**src/rtl/wdt_multi.sv**
```systemverilog
// Multi-channel watchdog: a shared prescaler tick drives each channel through
// COUNT -> GRACE -> BITE, with optional windowed kicks and a sticky reset request.
module wdt_multi #(
    parameter int NUM_CH  = 4,
    parameter int CNT_W   = 32,
    parameter int PRE_W   = 8,
    parameter int GRACE_W = 8
) (
    input  logic                                          clk,
    input  logic                                          rst,
    input  logic                                          pre_we,
    input  logic [PRE_W-1:0]                              pre_val,
    input  logic                                          cfg_we,
    input  logic [((NUM_CH > 1) ? $clog2(NUM_CH) : 1)-1:0] cfg_ch,
    input  logic                                          cfg_en,
    input  logic [CNT_W-1:0]                              cfg_timeout,
    input  logic [CNT_W-1:0]                              cfg_window,
    input  logic [GRACE_W-1:0]                            cfg_grace,
    input  logic [NUM_CH-1:0]                             kick,
    input  logic [NUM_CH-1:0]                             clr,
    output logic [NUM_CH-1:0]                             wto_irq,
    output logic                                          wdt_rst_req,
    output logic [2*NUM_CH-1:0]                           ch_state
);
    localparam int CH_W = (NUM_CH > 1) ? $clog2(NUM_CH) : 1;

    typedef enum logic [1:0] {
        IDLE  = 2'd0,
        COUNT = 2'd1,
        GRACE = 2'd2,
        BITE  = 2'd3
    } state_t;

    logic [PRE_W-1:0]  pre_val_q;
    logic [PRE_W-1:0]  pre_cnt;
    logic              tick;
    logic              cfg_ok;
    logic [NUM_CH-1:0] bite_d;

    // A prescaler write restarts the phase, so no tick is issued in that cycle.
    assign tick   = !pre_we && (pre_cnt == pre_val_q);
    assign cfg_ok = (int'(cfg_ch) < NUM_CH);

    always_ff @(posedge clk or posedge rst) begin
        if (rst) begin
            pre_val_q <= '0;
            pre_cnt   <= '0;
        end else if (pre_we) begin
            pre_val_q <= pre_val;
            pre_cnt   <= '0;
        end else if (tick) begin
            pre_cnt <= '0;
        end else if (pre_cnt != '1) begin
            pre_cnt <= pre_cnt + PRE_W'(1);
        end
    end

    for (genvar i = 0; i < NUM_CH; i++) begin : g_ch
        state_t             state_q, state_d;
        logic [CNT_W-1:0]   count_q, count_d, timeout_q, window_q;
        logic [GRACE_W-1:0] gcnt_q, gcnt_d, grace_q;
        logic [CNT_W:0]     count_inc;
        logic [GRACE_W:0]   gcnt_inc;
        logic               sel, kick_ok, irq_d, irq_q;

        assign sel       = cfg_we && cfg_ok && (cfg_ch == CH_W'(i));
        assign count_inc = {1'b0, count_q} + (CNT_W+1)'(1);
        assign gcnt_inc  = {1'b0, gcnt_q} + (GRACE_W+1)'(1);
        assign kick_ok   = (window_q == '0) || (count_q >= window_q);

        // Decisions use the configuration held before this cycle's write.
        always_comb begin
            state_d = state_q;
            count_d = count_q;
            gcnt_d  = gcnt_q;
            irq_d   = 1'b0;
            unique case (state_q)
                IDLE: begin
                    if (sel && cfg_en) begin
                        state_d = COUNT;
                        count_d = '0;
                    end
                end
                COUNT: begin
                    if (sel && !cfg_en) begin
                        state_d = IDLE;
                        count_d = '0;
                    end else if (kick[i] && kick_ok) begin
                        count_d = '0;
                    end else if (kick[i] || (tick && (count_inc >= {1'b0, timeout_q}))) begin
                        state_d = GRACE;
                        gcnt_d  = '0;
                        irq_d   = 1'b1;
                    end else if (tick && !count_inc[CNT_W]) begin
                        count_d = count_inc[CNT_W-1:0];
                    end
                end
                GRACE: begin
                    if (sel && !cfg_en) begin
                        state_d = IDLE;
                        gcnt_d  = '0;
                    end else if (kick[i]) begin
                        state_d = COUNT;
                        count_d = '0;
                    end else if (tick && (gcnt_inc >= {1'b0, grace_q})) begin
                        state_d = BITE;
                    end else if (tick && !gcnt_inc[GRACE_W]) begin
                        gcnt_d = gcnt_inc[GRACE_W-1:0];
                    end
                end
                BITE: begin
                    if (clr[i]) begin
                        state_d = IDLE;
                        count_d = '0;
                        gcnt_d  = '0;
                    end
                end
            endcase
        end

        always_ff @(posedge clk or posedge rst) begin
            if (rst) begin
                state_q   <= IDLE;
                count_q   <= '0;
                gcnt_q    <= '0;
                irq_q     <= 1'b0;
                timeout_q <= '0;
                window_q  <= '0;
                grace_q   <= '0;
            end else begin
                state_q <= state_d;
                count_q <= count_d;
                gcnt_q  <= gcnt_d;
                irq_q   <= irq_d;
                if (sel) begin
                    timeout_q <= cfg_timeout;
                    window_q  <= cfg_window;
                    grace_q   <= cfg_grace;
                end
            end
        end

        assign wto_irq[i]         = irq_q;
        assign ch_state[2*i +: 2] = state_q;
        assign bite_d[i]          = (state_d == BITE);
    end

    // Built from next state so the request follows BITE entry/exit on the same edge.
    always_ff @(posedge clk or posedge rst) begin
        if (rst) begin
            wdt_rst_req <= 1'b0;
        end else begin
            wdt_rst_req <= |bite_d;
        end
    end

endmodule

```
**config.mk**
```make
export PLATFORM = asap7
export DESIGN_NAME = wdt_multi
export DESIGN_NICKNAME = d
export VERILOG_FILES = /design/src/rtl/wdt_multi.sv
export SDC_FILE = /design/constraint.sdc
export NUM_CORES = 2
export LEC_CHECK = 0
export BUFFER_PORTS_ARGS = -buffer_cell BUFx2_ASAP7_75t_R
export CAP_MARGIN = 10
export CORE_UTILIZATION = 35
export CORNER = BC
export CTS_BUF_LIST = BUFx2_ASAP7_75t_R
export DETAILED_ROUTE_END_ITERATION = 8
export PLACE_DENSITY_LB_ADDON = 0.2
export SLEW_MARGIN = 10
export SYNTH_ARGS = -nofsm -noshare
export SYNTH_HDL_FRONTEND = slang
export SYNTH_SLANG_ARGS = --single-unit
```
**constraint.sdc**
```tcl
# times in ps, capacitances in fF
create_clock -name clk -period 1860 [get_ports clk]
set_clock_uncertainty 5 [all_clocks]
set_input_delay 186 -clock clk [delete_from_list [all_inputs] [get_ports clk]]
set_output_delay 186 -clock clk [all_outputs]
set_load 5 [all_outputs]
```
==> flow_summary.yaml <==
worst_hold_path:
  hp-class: "reg -> reg"
  hold_path_depth: 1
logic_synthesis:
  synth_area_per_cell_um2: 0.139
  syn_inst: 3415
  ys_seq_area_share_pct: 38.1
  syn-cell-area_um2: 475
  synth_flop_cell: "DFFASRHQNx1"
  synth-async-reset-ratio_pct: 100
  ys_warn_count: 1
  synth_seq_cells: 477
  synth.distinct_cells: 49
cts:
  clock_sinks: 477
  cts_tree: "done"
  clk_latency_ps: 96
  cts_buffers: 90
  clkTransAtPathRegs_ps: 20
  cts_repair_resize_count: 0
  cts_hold_buf: 0
  root_buffer: "BUFx2"
  htree_levels: 3
  cts_buffer_depth: 3
  cts_setup_buffers: 0
drt:
  vias: 35300
  drt_iter0_drc: 867
  ant_nets: 0
  routed_wl_mm: 12.5
  via_per_inst: 8.22
  wl_m4_mm: 1.01
  m2_length_mm: 5.21
  detail_route.wl_per_cell_um: 2.91
  drtPass1Iterations: 5
  wl_m3_mm: 6.01
  drc: 0
sta:
  min_period_ps: 648
  hold_violations: 0
  tns_ps: 0
  rsz0062_at_grt: "no"
  setup_violations: 0
  worstMarginPinSlew_ps: 244
  holdWs_ps: 36.8
  fin_crit_sh_pct: 34.8
  fmax_ghz: 1.54
  slew_headroom_pct: 23.7
  maxSlewViolCount: 0
job:
  max-cap-violations: 0
floorplan:
  fp-row-count: 136
  core_area_mm2: 0.00135
  io_pins: 108
  die_h_um: 38.8
  die_area_mm2: 0.00151
  initial_core_util_pct: 35.2
  die_x_um: 38.8
outcome:
  status: "finished, final reports clean"
grt:
  grt_max_degree: 115
  grt_overflow: 0
  grt_pass1_wl_mm: 18.1
  track_usage_pct: 9.60
  grt_pass1_vias: 29600
pwr:
  power_density_mw_per_mm2: 2240
  ir_drop_mv: 0.785
  leakage_uw: 0.267
worst_setup_path:
  end_kind: "flop"
  rrSetupSlack_ps: 1212
  cp.arrival_ps: 718
  r2r_cells: 13
  critPathLaunchType: "flop"
  required_ps: 1930
  criticalPathCategory: "reg -> reg"
  critical_path.max_fanout: 43
final_layout:
  drive_gt1_share_pct: 31.6
  design_area_um2: 511
  area_delta_synth_final_pct: 7.57
  final_util_pct: 37.8
  final_cell_mix: "DFFASRHQNx1, TIEHIx1, OA21x2, NAND2x1, INVx1"
  instances_no_fill: 4296
  nets: 3986
  num_antenna_cells: 0
placed_design:
  dp_hpwl_mm: 9.19
  gp_congestion: 0.581
  numPortBuffers: 107
  dp_cells: 4136
  place_area_um2: 498
-- layer usage --
layer  up-vias  part of all wire [%]  global-route usage, %
M7           -                     0                      0
M6           0                 0.024                      0
M5           4                   1.9                   1.56
M4         230                   8.1                   2.52
M3        1721                    48                   18.9
M2       20900                    42                   24.0
M1       12500                     -                      -
-- power by group --
part | leakage (µW) | internal [µW] | switching (µW) | total, µW
Combinational | 0.205 | 203 | 243 | 446
Clock | 0.00658 | 92.9 | 159 | 252
Sequential | 0.0549 | 373 | 73.9 | 447
-- stage by stage --
step           worst slack [ps]  power, µW
5_1_grt                    1215       1190
4_1_cts                    1251       1150
3_5_place_dp               1213        898
2_1_floorplan               751        855
3_3_place_gp               1223        897
6_report                   1212       1140
-- cells in the mapped netlist, drive strengths merged (41+ instances only) --
master | count | area share, %
INV | 291 | 2.7
AND3 | 82 | 1.5
OA211 | 61 | 1.5
BUF | 215 | 3.5
OR4 | 85 | 1.8
NAND2 | 382 | 7.0
DFFASRHQN | 477 | 38
OAI21 | 119 | 2.9
AO22 | 50 | 1.4
AOI21 | 54 | 1.3
XOR2 | 51 | 1.7
NOR2 | 118 | 2.2
AND2 | 81 | 1.5
OR3 | 137 | 2.5
AO21 | 195 | 3.6
OR2 | 109 | 2.0
AND4 | 41 | 0.88
OA21 | 402 | 8.6
XNOR2 | 119 | 4.0
MAJ | 51 | 1.4
-- path summary, 6_finish.rpt --
check                                               start                              end
max                        g_ch[3].count_q[1]$_DFFE_PP0P_  g_ch[3].count_q[30]$_DFFE_PP0P_
min                         g_ch[1].gcnt_q[3]$_DFFE_PP0P_    g_ch[1].gcnt_q[3]$_DFFE_PP0P_
max reg2reg                g_ch[3].count_q[1]$_DFFE_PP0P_  g_ch[3].count_q[30]$_DFFE_PP0P_
min reg2reg                 g_ch[1].gcnt_q[3]$_DFFE_PP0P_    g_ch[1].gcnt_q[3]$_DFFE_PP0P_
max in group asynchronous                             rst   g_ch[2].count_q[5]$_DFFE_PP0P_
min in group asynchronous                             rst    g_ch[3].gcnt_q[4]$_DFFE_PP0P_
-- flip-flops by register name, summed over array words and instances, names as in the netlist --
name,cells
g_ch.count_q,128
wdt_rst_req,1
g_ch.irq_q,4
pre_val_q,8
g_ch.timeout_q,128
pre_cnt,8
g_ch.window_q,128
g_ch.state_q,8
g_ch.gcnt_q,32
g_ch.grace_q,32
-- logic make-up after synthesis --
| group | after synthesis | share of synthesized area (%) |
|---|---|---|
| adder cells (fa/ha/maj) | 51 | 1.41 |
| other | 1 | 0.00921 |
| AND/OR/NAND/NOR | 1103 | 21.5 |
| XOR/XNOR | 170 | 5.75 |
| flip-flops | 477 | 38.1 |
| AO/OA/AOI/OAI | 1107 | 27.1 |
| buffers and inverters | 506 | 6.17 |
-- final cells by class --
cell class	instances	area, µm²
Fill cell	6799	840
Multi-Input combinational cell	2431	265
Sequential cell	477	181
Tie cell	477	20.9
Inverter	291	12.8
Timing Repair Buffer	123	10.5
Tap cell	341	9.94
Clock buffer	124	9.04
Clock inverter	32	2.00
-- critical path, cell delays in order, from the launching register on --
cell	delay [ps]
DFFASRHQNx1	66
OR5x1	78
OR4x1	95
OR4x1	47
AO21x1	23
XNOR2x2	24
AND3x1	18
AND5x1	30
OA21x2	21
OA211x2	25
AOI211x1	9
BUFx3	38
INVx3	53
AO21x1	23
Note: power is estimated with default switching activity, not from simulation.
